**config.mk**
```make
export PLATFORM = ihp-sg13g2
export DESIGN_NAME = load_store_unit
export DESIGN_NICKNAME = d
export VERILOG_FILES = /design/src/rtl/lsu_pkg.sv /design/src/rtl/lsu_access_check.sv /design/src/rtl/load_store_unit.sv
export SDC_FILE = /design/constraint.sdc
export NUM_CORES = 1
export LEC_CHECK = 0
export BUFFER_PORTS_ARGS = -buffer_cell sg13g2_buf_1
export CORE_ASPECT_RATIO = 0.9
export CORE_UTILIZATION = 53
export DETAILED_ROUTE_END_ITERATION = 8
export PLACE_DENSITY = 0.89
export SLEW_MARGIN = 20
export SYNTH_ARGS = -nofsm -noshare
export SYNTH_HDL_FRONTEND = slang
export SYNTH_SLANG_ARGS = --single-unit
```
**constraint.sdc**
```tcl
create_clock -name clk -period 4.1 [get_ports clk]
set_clock_uncertainty 0.15 [all_clocks]
set_input_delay 0.41 -clock clk [delete_from_list [all_inputs] [get_ports clk]]
set_output_delay 0.41 -clock clk [all_outputs]
set_load 0.02 [all_outputs]
```
**src/rtl/lsu_pkg.sv**
```systemverilog
// Shared encodings for the load/store unit: access widths, data-bus modes and
// the controller's state codes.
package lsu_pkg;

  localparam logic [1:0] W_BYTE = 2'b00;
  localparam logic [1:0] W_HALF = 2'b01;
  localparam logic [1:0] W_WORD = 2'b10;
  localparam logic [1:0] W_ILL  = 2'b11;

  localparam logic [1:0] MODE_IDLE  = 2'b00;
  localparam logic [1:0] MODE_READ  = 2'b01;
  localparam logic [1:0] MODE_WRITE = 2'b10;

  typedef enum logic [1:0] {
    ST_IDLE  = 2'd0,
    ST_ISSUE = 2'd1,
    ST_RESP  = 2'd2
  } lsu_state_e;

  localparam logic [1:0] S_IDLE  = ST_IDLE;
  localparam logic [1:0] S_ISSUE = ST_ISSUE;
  localparam logic [1:0] S_RESP  = ST_RESP;

endpackage

```
**src/rtl/lsu_access_check.sv**
```systemverilog
// Combinational legality check of one access: width code, natural alignment,
// and whether every touched byte lies inside the data SRAM window.
module lsu_access_check
  import lsu_pkg::*;
#(
  parameter logic [31:0] SRAM_BASE_ADDR = 32'h3000,
  parameter logic [31:0] SRAM_SIZE      = 32'h1000
) (
  input  logic [31:0] addr,
  input  logic [1:0]  width,
  output logic        err,
  output logic [2:0]  bytes
);

  logic        misaligned;
  logic [32:0] end_addr;
  logic [32:0] limit;

  always_comb begin
    case (width)
      W_BYTE:  bytes = 3'd1;
      W_HALF:  bytes = 3'd2;
      default: bytes = 3'd4;
    endcase
  end

  assign misaligned = ((width == W_HALF) && addr[0]) ||
                      ((width == W_WORD) && (addr[1:0] != 2'b00));

  // 33-bit arithmetic so an access near 0xFFFFFFFF cannot wrap into range.
  assign end_addr = {1'b0, addr} + {30'd0, bytes};
  assign limit    = {1'b0, SRAM_BASE_ADDR} + {1'b0, SRAM_SIZE};

  assign err = (width == W_ILL) || misaligned ||
               (addr < SRAM_BASE_ADDR) || (end_addr > limit);

endmodule

```
**src/rtl/load_store_unit.sv**
```systemverilog
// Data-bus master: accepts one load/store, issues it for one cycle, then holds
// the response (and the memory's read result via stall_lw) until consumed.
module load_store_unit
  import lsu_pkg::*;
#(
  parameter logic [31:0] SRAM_BASE_ADDR = 32'h3000,
  parameter logic [31:0] SRAM_SIZE      = 32'h1000
) (
  input  logic        clk,
  input  logic        reset,
  input  logic        req_valid,
  output logic        req_ready,
  input  logic        req_store,
  input  logic [1:0]  req_width,
  input  logic        req_signed,
  input  logic [31:0] req_addr,
  input  logic [31:0] req_wdata,
  output logic        rsp_valid,
  input  logic        rsp_ready,
  output logic [31:0] rsp_rdata,
  output logic        rsp_err,
  output logic        stall_lw,
  output logic [31:0] data_bus_write,
  output logic [31:0] data_bus_addr,
  output logic [1:0]  data_bus_mode,
  output logic [1:0]  data_bus_reqw,
  output logic        data_bus_reqs,
  output logic        data_bus_select,
  input  logic [31:0] data_bus_read
);

  logic [1:0]  state_reg, state_next;
  logic        store_reg;
  logic [1:0]  width_reg;
  logic        signed_reg;
  logic [31:0] addr_reg;
  logic [31:0] wdata_reg;
  logic        err_reg;

  logic        chk_err;
  logic [2:0]  chk_bytes;
  logic        unused_bytes;

  lsu_access_check #(
    .SRAM_BASE_ADDR(SRAM_BASE_ADDR),
    .SRAM_SIZE     (SRAM_SIZE)
  ) u_check (
    .addr (req_addr),
    .width(req_width),
    .err  (chk_err),
    .bytes(chk_bytes)
  );

  assign unused_bytes = ^chk_bytes;

  logic accept;
  assign accept = (state_reg == S_IDLE) && req_valid;

  always_comb begin
    state_next = state_reg;
    case (state_reg)
      S_IDLE:  if (req_valid) state_next = chk_err ? S_RESP : S_ISSUE;
      S_ISSUE: state_next = S_RESP;
      S_RESP:  if (rsp_ready) state_next = S_IDLE;
      default: state_next = S_IDLE;
    endcase
  end

  always_ff @(posedge clk) begin
    if (reset) begin
      state_reg  <= S_IDLE;
      store_reg  <= 1'b0;
      width_reg  <= W_BYTE;
      signed_reg <= 1'b0;
      addr_reg   <= 32'd0;
      wdata_reg  <= 32'd0;
      err_reg    <= 1'b0;
    end else begin
      state_reg <= state_next;
      if (accept) begin
        store_reg  <= req_store;
        width_reg  <= req_width;
        signed_reg <= req_signed;
        addr_reg   <= req_addr;
        wdata_reg  <= req_wdata;
        err_reg    <= chk_err;
      end
    end
  end

  logic is_issue;
  logic is_resp;
  logic resp_load;
  logic bus_active;

  assign is_issue   = (state_reg == S_ISSUE);
  assign is_resp    = (state_reg == S_RESP);
  assign resp_load  = is_resp && !store_reg && !err_reg;
  // A load keeps the bus in read mode through RESP so the memory output stays put.
  assign bus_active = is_issue || resp_load;

  assign req_ready = (state_reg == S_IDLE);
  assign rsp_valid = is_resp;
  assign rsp_err   = is_resp && err_reg;
  assign rsp_rdata = resp_load ? data_bus_read : 32'd0;
  assign stall_lw  = resp_load && !rsp_ready;

  assign data_bus_select = bus_active;
  assign data_bus_mode   = !bus_active ? MODE_IDLE :
                           (is_issue && store_reg) ? MODE_WRITE : MODE_READ;
  assign data_bus_reqw   = bus_active ? width_reg  : W_BYTE;
  assign data_bus_reqs   = bus_active && signed_reg;
  assign data_bus_addr   = bus_active ? addr_reg   : 32'd0;
  assign data_bus_write  = (is_issue && store_reg) ? wdata_reg : 32'd0;

endmodule

```
## After elaboration in Yosys (flattened, before gate mapping)

Index checks and enable logic that the tools add are counted.
W data, S select, Z words.

- Register bits: 71
- Output and inout port bits: 106

- Add/sub/neg operators: 1
- $lt $le $gt $ge: 2
- Equal/unequal tests: 7
- Muxes and demuxes: 11
- Reductions and logical operators: 21

Operators with widths:

| operator | count |
|---|---|
| $mux W32 | 3 |
| $add A32 B3 Y33 | 1 |
| $gt A33 B15 Y1 const B | 1 |
| $lt A32 B14 Y1 const B | 1 |
| $mux W2 | 6 |
| $logic_and A1 B1 Y1 | 9 |
| $eq A2 B2 Y1 const B | 3 |
| $pmux W2 S3 | 1 |
| $pmux W3 S2 | 1 |
| $logic_or A1 B1 Y1 | 5 |
| $eq A2 B1 Y1 const B | 2 |
| $logic_not A2 Y1 | 2 |
| $ne A2 B2 Y1 const B | 2 |
| $logic_not A1 Y1 | 3 |
| $reduce_and A2 Y1 | 1 |
| $reduce_bool A2 Y1 | 1 |

## Depth between registers and ports, before layout

Gate-level depths: netlist of the first run.

- Depth after elaboration: 9
- Depth in mapped cells: 8

## Cells and area by module

From an unflattened synthesis of the first run, not the netlist that was laid out.

- Cell total of the unflattened synthesis: 485
- Area total of the unflattened synthesis: 8473.2 um^2

By module, submodules not included:

| module | instances | cells an instance | area an instance (um^2) |
|---|---|---|---|
| load_store_unit | 1 | 433 | 7938.0 |
| lsu_access_check | 1 | 52 | 535.2 |

## Worst setup path before layout of the first run

No wires, ideal clock.

- Kind: reg2out
- From: reg state_reg[1]
- To: out data_bus_addr[10]
- Arrival time: 1159 ps
- Slack: 2381 ps
- Cell stages (with the launch flop): 8
- Cells stage by stage: dfrbpq_1 -> nor2b_1 -> and2_1 -> buf_1 -> nor2_1 -> buf_1 -> buf_1 -> nor2b_1

- Longest elaborated chain between the ends: 5

Ends and longest elaborated chain:

| element | line | text |
|---|---|---|
| start: declaration | load_store_unit.sv:32 | `logic [1:0] state_reg, state_next;` |
| start signal: assignment | load_store_unit.sv:79 | `state_reg <= state_next;` |
| $eq A2 B2 Y1 | load_store_unit.sv:97 | `assign is_resp = (state_reg == S_RESP);` |
| via rsp_valid | load_store_unit.sv:18 | `output logic rsp_valid,` |
| $logic_and A1 B1 Y1 (2 in a row) | load_store_unit.sv:98 | `assign resp_load = is_resp && !store_reg && !err_reg;` |
| $logic_or A1 B1 Y1 | load_store_unit.sv:100 | `assign bus_active = is_issue \|\| resp_load;` |
| $mux W32 | load_store_unit.sv:113 | `assign data_bus_addr = bus_active ? addr_reg : 32'd0;` |
| end: declaration | load_store_unit.sv:24 | `output logic [31:0] data_bus_addr,` |

The timed path passes the listed nets, and every way through them passes these cells.

## Worst setup path in the final report of the first run

- From: reg state_reg[1]
- To: out data_bus_addr[13]

- Longest elaborated chain between the ends: 5

Ends and longest elaborated chain:

| element | line |
|---|---|
| $eq A2 B2 Y1 | load_store_unit.sv:97 |
| $logic_and A1 B1 Y1 (2 in a row) | load_store_unit.sv:98 |
| $logic_or A1 B1 Y1 * | load_store_unit.sv:100 |
| $mux W32 * | load_store_unit.sv:113 |

Mark *: on every way between the ends. The rest lies on a longest branch, timed or not.

==> qor.log, run 1 <==
INFO  clock_network  post_cts_resize_count=0
INFO  timing         fanout_violations=1
INFO  die            floorplan.core_area=13,500µm²
INFO  detailed_routing 1st_iter_drt_viols=276
INFO  hold_path      timing.hold.worst.class=in -> reg
INFO  timing         final.period_utilization=0.557
INFO  grt            maximum_number_of_pins_on_one_net_before_global_route_repair=17
INFO  timing         report.final.slew_viol_count=0
INFO  clock_network  tritoncts_num_sinks=71
INFO  die            top_level_ports=210
INFO  synthesis      synth_area_leader_cell=dfrbpq_1
INFO  placement      placed_cells=794
INFO  synthesis      synth_top_area_share=0.475
INFO  grt            grt_antenna_before_repair=0
INFO  finish         diodes=0
INFO  synthesis      netlist_area=7330µm²
INFO  clock_network  clk_transition_reported_paths=0.03ns
INFO  grt            grt_pass1_wl=29,800µm
INFO  clock_network  cts-buffers-inserted=17
INFO  placement      dpl.hpwl=16,000µm
INFO  grt            grt.overflow.total=0
INFO  clock_network  cts_htree_levels=4
INFO  timing         max_freq=438MHz
INFO  grt            global_route.usage.total=0.112
INFO  synthesis      netlist_top_cells_area=dfrbpq_1 47%, nand2_1 14%, a21oi_1 8.9%, and2_1 8.9%, nor2b_1 4.8%
INFO  timing         least_margin_pin_slew=0.246ns
INFO  critical_path  crit_type=reg -> out
INFO  clock_network  tritoncts=done
INFO  synthesis      synth-warning-count=1
INFO  clock_network  clk-insertion-delay-late=0.33ns
INFO  placement      place.port_buffers=209
INFO  finish         drive_above_1_share=0.0280
INFO  synthesis      yosys_register_bits=71
INFO  detailed_routing route.antenna.remaining_nets=0
INFO  synthesis      netlist-cell-type-count=33
INFO  finish         final_nets=917
INFO  detailed_routing dr_total_vias=4,197
INFO  die            die_w=159µm
INFO  synthesis      synthesis.area_per_instance=14.3µm²
INFO  critical_path  cp-end-kind=output pin
INFO  flow_run       timing.max_cap.violations=0
INFO  die            site_row_count=29
INFO  grt            grt_pass1_vias=4,353
INFO  placement      finalWeightedCongestion=0.655
INFO  detailed_routing drc_violations_left=0
INFO  finish         final-instance-count-excl-fill=820
INFO  outcome        status=complete, but fails checks
INFO  timing         setup_viol=0
INFO  timing         hold_slack=0.0970ns
INFO  timing         rsz0062_at_grt=no
INFO  die            floorplan.tapcells=0
INFO  critical_path  worstSetupStartpointType=register
INFO  detailed_routing post_drt_wl_per_cell=22.9µm
INFO  critical_path  timing.critical_path.required=3.54ns
INFO  synthesis      ys.flop_type=dfrbpq_1
INFO  power_and_ir_drop vdd_drop_max=0.00362V
INFO  critical_path  crit_fanout=8
INFO  synthesis      synth_seq_area_share=0.475
INFO  timing         maxSlewHeadroom=0.902
INFO  power_and_ir_drop p_leak=277nW
INFO  die            die_area=23,300µm²
INFO  timing         setup_tns=0ns
INFO  die            die_height=147µm
INFO  detailed_routing drtPass1Iterations=4
INFO  die            start_util=0.542
INFO  finish         syn2layout_area_growth=32.9%
INFO  clock_network  post_cts_hold_buffer_count=0
INFO  clock_network  clock-root-buffer=buf_4
INFO  power_and_ir_drop power_per_cell_area=171nW/µm²
INFO  detailed_routing routed_via_density=5.12
INFO  synthesis      netlist_instances=513
INFO  detailed_routing wirelength=18,700µm
INFO  clock_network  cts_buffer_depth=2
INFO  clock_network  cts_setup_buffers=0
INFO  critical_path  cp_data_arrival_time=1.72ns
INFO  outcome        violated_checks=max-fanout violations
INFO  timing         post-route-min-period=2.28ns
INFO  timing         final_hold_viol_count=0
## power by group
group | internal, mW | switching (mW)
clock network | 0.300 | 0.193
registers | 0.986 | 0.0127
logic | 0.0643 | 0.107
## worst paths after layout
path / to / slack [ns] / startpoint / cells past startpoint
worst max-delay path: data_bus_addr[13] / 1.82 / state_reg[1]$_SDFFE_PP0P_ / 8
worst min-delay path: wdata_reg[20]$_SDFFE_PP0P_ / 0.1 / req_wdata[20] / 3
worst max register to register: wdata_reg[24]$_SDFFE_PP0P_ / 2.58 / state_reg[1]$_SDFFE_PP0P_ / 7
worst min register to register: addr_reg[30]$_SDFFE_PP0P_ / 0.15 / addr_reg[30]$_SDFFE_PP0P_ / 2
## routing by layer
| layer | routed length [µm] | vias up | part of all wire | GRT usage |
|---|---|---|---|---|
| Metal5 | 0 | - | 0 | 0 |
| Metal4 | 492 | 0 | 0.026 | 0.00177 |
| Metal3 | 8610 | 106 | 0.46 | 0.175 |
| Metal2 | 9640 | 1832 | 0.51 | 0.285 |
| Metal1 | - | 2259 | - | - |
## placed cells by master (no fill, tap or decap), types with 3 or more instances in the layout
cell type    n
buf_1      252
nand2_1    141
and2_1      72
a21oi_1     72
dfrbpq_1    71
tiehi       71
nor2b_1     39
inv_1       16
buf_8       16
nor2_1      11
o21ai_1      8
nor3_1       7
nand3_1      7
nand4_1      5
and4_1       3
nor4_1       3
## critical path, stage by stage, from the launching register on
cell and delay (ns):
dfrbpq_1 0.20, nor2b_1 0.19, and2_1 0.20, nor2_1 0.14, buf_1 0.12, buf_1 0.15, buf_1 0.17, nor2b_1 0.08
buf_1 0.14
## metrics by stage
step	utilization	power (mW)	setup WS (ns)	cell area [µm²]
2_1_floorplan	-	1.11	2.38	7840
3_3_place_gp	0.688	1.17	2.28	9300
3_5_place_dp	0.688	1.18	2.14	9300
4_1_cts	0.720	1.67	1.78	9740
5_1_grt	0.720	1.73	1.62	9740
6_report	0.720	1.66	1.82	9740
## kinds of logic (layout without fill, tap and decap cells)
kind of cell           Yosys count  count (layout)  share of synthesized area
AND/OR/NAND/NOR                305             305                      0.355
other                            1              71                   0.000990
flip-flops                      71              71                      0.475
buffers and inverters           48             285                     0.0552
AO/OA/AOI/OAI                   86              86                      0.109
XOR/XNOR                         1               1                    0.00198
multiplexers                     1               1                    0.00248
## Yosys cell counts (3+ instances only)
cell	count
inv_1	7
buf_4	4
buf_1	34
nor3_1	7
o21ai_1	8
a21oi_1	72
nor4_1	3
nor2b_1	39
nand2_1	141
dfrbpq_1	71
nand3_1	7
and4_1	3
and2_1	72
nand4_1	5
nor2_1	11
## cell type report
class	count	area [µm²]
Inverter	7	38.1
Tie cell	71	515
Sequential cell	71	3480
Multi-Input combinational cell	393	3440
Clock buffer	17	392
Fill cell	696	3780
Timing Repair Buffer	252	1830
Clock inverter	9	49.0
No activity file was read; power rests on OpenSTA's default activity.
==> inputs of run 2 (changes only) <==
--- a/config.mk
+++ b/config.mk
@@ -7,9 +7,9 @@
 export LEC_CHECK = 0
 export BUFFER_PORTS_ARGS = -buffer_cell sg13g2_buf_1
 export CORE_ASPECT_RATIO = 0.9
-export CORE_UTILIZATION = 53
+export CORE_UTILIZATION = 44
 export DETAILED_ROUTE_END_ITERATION = 8
-export PLACE_DENSITY = 0.89
+export PLACE_DENSITY = 0.78
 export SLEW_MARGIN = 20
 export SYNTH_ARGS = -nofsm -noshare
 export SYNTH_HDL_FRONTEND = slang
==> constraint.sdc (replaced) <==
create_clock -name clk -period 2.1 [get_ports clk]
set_clock_uncertainty 0.15 [all_clocks]
set_input_delay 0.21 -clock clk [delete_from_list [all_inputs] [get_ports clk]]
set_output_delay 0.21 -clock clk [all_outputs]
set_load 0.02 [all_outputs]
==> qor.log, run 2 (synthesized netlist as in run 1, its figures left out) <==
INFO  outcome        status=complete, but fails checks
INFO  outcome        violated_checks=max-fanout violations
INFO  grt            grt.overflow.total=0
INFO  power_and_ir_drop p_leak=395nW
INFO  finish         most_frequent_standard_cell_in_the_layout_excluding_fill_and_tap_cells=buf_1
INFO  clock_network  clk-insertion-delay-late=0.33ns
INFO  power_and_ir_drop sequentialPowerShare=0.580
INFO  critical_path  ff2ff_path_depth=7
INFO  die            die_height=157µm
INFO  detailed_routing dr_total_vias=4,694
INFO  detailed_routing post_drt_wl_per_cell=23.8µm
INFO  critical_path  worstSetupStartpointType=input port
INFO  timing         hold_slack=0.0125ns
INFO  timing         maxSlewHeadroom=0.909
INFO  finish         drive_above_1_share=0.0311
INFO  placement      finalWeightedCongestion=0.604
INFO  finish         top_library_cells_by_usage_in_the_layout_fill_and_taps_aside=256 x buf_1, 141 x nand2_1, 74 x dlygate4sd3_1
INFO  finish         diodes=0
INFO  critical_path  critical_path.reg2reg.startpoint=state_reg[1]$_SDFFE_PP0P_
INFO  detailed_routing routed_via_density=5.21
INFO  grt            grt_antenna_before_repair=0
INFO  hold_path      min-delay-start=req_addr[27]
INFO  clock_network  clock-root-buffer=buf_4
INFO  die            top_level_ports=210
INFO  power_and_ir_drop internal-power=2.71mW
INFO  timing         fanout_violations=1
INFO  detailed_routing 1st_iter_drt_viols=303
INFO  placement      post_detailed_placement_cell_area=9350µm²
INFO  critical_path  crit_fanout=3
INFO  detailed_routing wirelength=21,400µm
INFO  critical_path  cp-end-kind=register
INFO  detailed_routing route.antenna.remaining_nets=0
INFO  timing         rsz0062_at_grt=yes
INFO  timing         final_hold_viol_count=0
INFO  power_and_ir_drop p_clk_frac=0.291
INFO  finish         final_nets=998
INFO  detailed_routing metal3WireLength=9640µm
INFO  finish         syn2layout_area_growth=50.2%
INFO  hold_path      timing.hold.worst.class=in -> reg
INFO  detailed_routing wl_metal4=745µm
INFO  timing         max_freq=492MHz
INFO  timing         setup_viol=0
INFO  critical_path  cp_data_arrival_time=2.10ns
INFO  clock_network  cts_buffer_depth=2
INFO  detailed_routing drtPass1Iterations=5
INFO  clock_network  clk_transition_reported_paths=0.03ns
INFO  flow_run       timing.max_cap.violations=0
INFO  timing         report.final.slew_viol_count=0
INFO  detailed_routing metal2_length=11,000µm
INFO  clock_network  cts_htree_levels=4
INFO  detailed_routing drc_violations_left=0
INFO  finish         design_area=11,000µm²
INFO  power_and_ir_drop power.switching=0.649mW
INFO  timing         least_margin_pin_slew=0.227ns
INFO  hold_path      whs_path_depth=3
INFO  placement      place.port_buffers=209
INFO  timing         post-route-min-period=2.03ns
INFO  placement      worst_slack_at_placement=0.456ns
INFO  grt            grt_pass1_vias=4,800
INFO  timing         final.period_utilization=0.967
INFO  clock_network  tritoncts_num_sinks=71
INFO  critical_path  crit_type=in -> reg
INFO  grt            maximum_number_of_pins_on_one_net_before_global_route_repair=17
INFO  clock_network  cts-buffers-inserted=17
INFO  critical_path  setup.worst_path.start=req_addr[5]
INFO  grt            global_route.usage.total=0.108
INFO  placement      dpl.hpwl=16,200µm
INFO  die            floorplan.core_area=16,400µm²
INFO  timing         setup_ws=0.0687ns
INFO  die            die_area=26,900µm²
INFO  critical_path  timing.critical_path.required=2.16ns
INFO  power_and_ir_drop pwr-share-comb=0.129
INFO  grt            grt_pass1_wl=32,900µm
INFO  die            site_row_count=32
INFO  die            die_w=171µm
INFO  power_and_ir_drop power_per_cell_area=306nW/µm²
INFO  die            start_util=0.448
INFO  power_and_ir_drop vdd_drop_max=0.00708V
INFO  power_and_ir_drop swShare=0.193
INFO  die            floorplan.tapcells=0
INFO  clock_network  tritoncts=done
[run 2: layout make-up]
cell class	instances	area, µm²
Clock buffer	17	392
Clock inverter	9	49.0
Fill cell	856	5360
Inverter	7	38.1
Multi-Input combinational cell	393	3440
Sequential cell	71	3480
Tie cell	71	515
Timing Repair Buffer	333	3090
[run 2: critical path, stage by stage]
cell and delay, ns:
dlygate4sd3_1 0.36, buf_1 0.09, and4_2 0.21, nand4_1 0.19
nor3_2 0.14, a22oi_1 0.13, nor4_2 0.16, and3_1 0.16
o21ai_1 0.06, dlygate4sd3_1 0.38
[run 2: layer usage]
layer | share of wire | GRT usage | vias up
Metal5 | 0 | 0 | -
Metal4 | 0.035 | 0.00275 | 0
Metal3 | 0.45 | 0.166 | 140
Metal2 | 0.52 | 0.275 | 2140
Metal1 | - | - | 2414
[run 2: path summary, 6_finish.rpt]
kind | endpoint | slack (ns)
max | state_reg[1]$_SDFFE_PP0P_ | 0.07
min | addr_reg[27]$_SDFFE_PP0P_ | 0.01
max reg2reg | wdata_reg[10]$_SDFFE_PP0P_ | 0.49
min reg2reg | addr_reg[24]$_SDFFE_PP0P_ | 0.14
[run 2: per-stage QoR]
stage | utilization | instances | setup TNS [ns] | power (mW)
floorplan | - | 583 | 0 | 2.17
global placement | 0.571 | 800 | 0 | 2.29
detailed placement | 0.571 | 800 | 0 | 2.30
CTS | 0.672 | 900 | 0 | 3.37
global route | 0.672 | 901 | -0.0137 | 3.49
finish | 0.672 | 901 | 0 | 3.36
[run 2: timing repair]
action                                  4_1_cts  5_1_grt
endpoints found under the hold margin        68        0
setup buffers                                 0        1
endpoints found under the setup margin        0       14
hold buffers                                 74        0
gates resized for setup                       0        2
[run 2: power by group through the flow]
stage / sequential [mW] / clock (mW) / combinational (mW)
floorplan: 1.96 / 0 / 0.210
global placement: 1.96 / 0 / 0.326
detailed placement: 1.97 / 0 / 0.335
CTS: 1.95 / 0.995 / 0.423
global route: 1.96 / 1.06 / 0.476
finish: 1.95 / 0.980 / 0.433
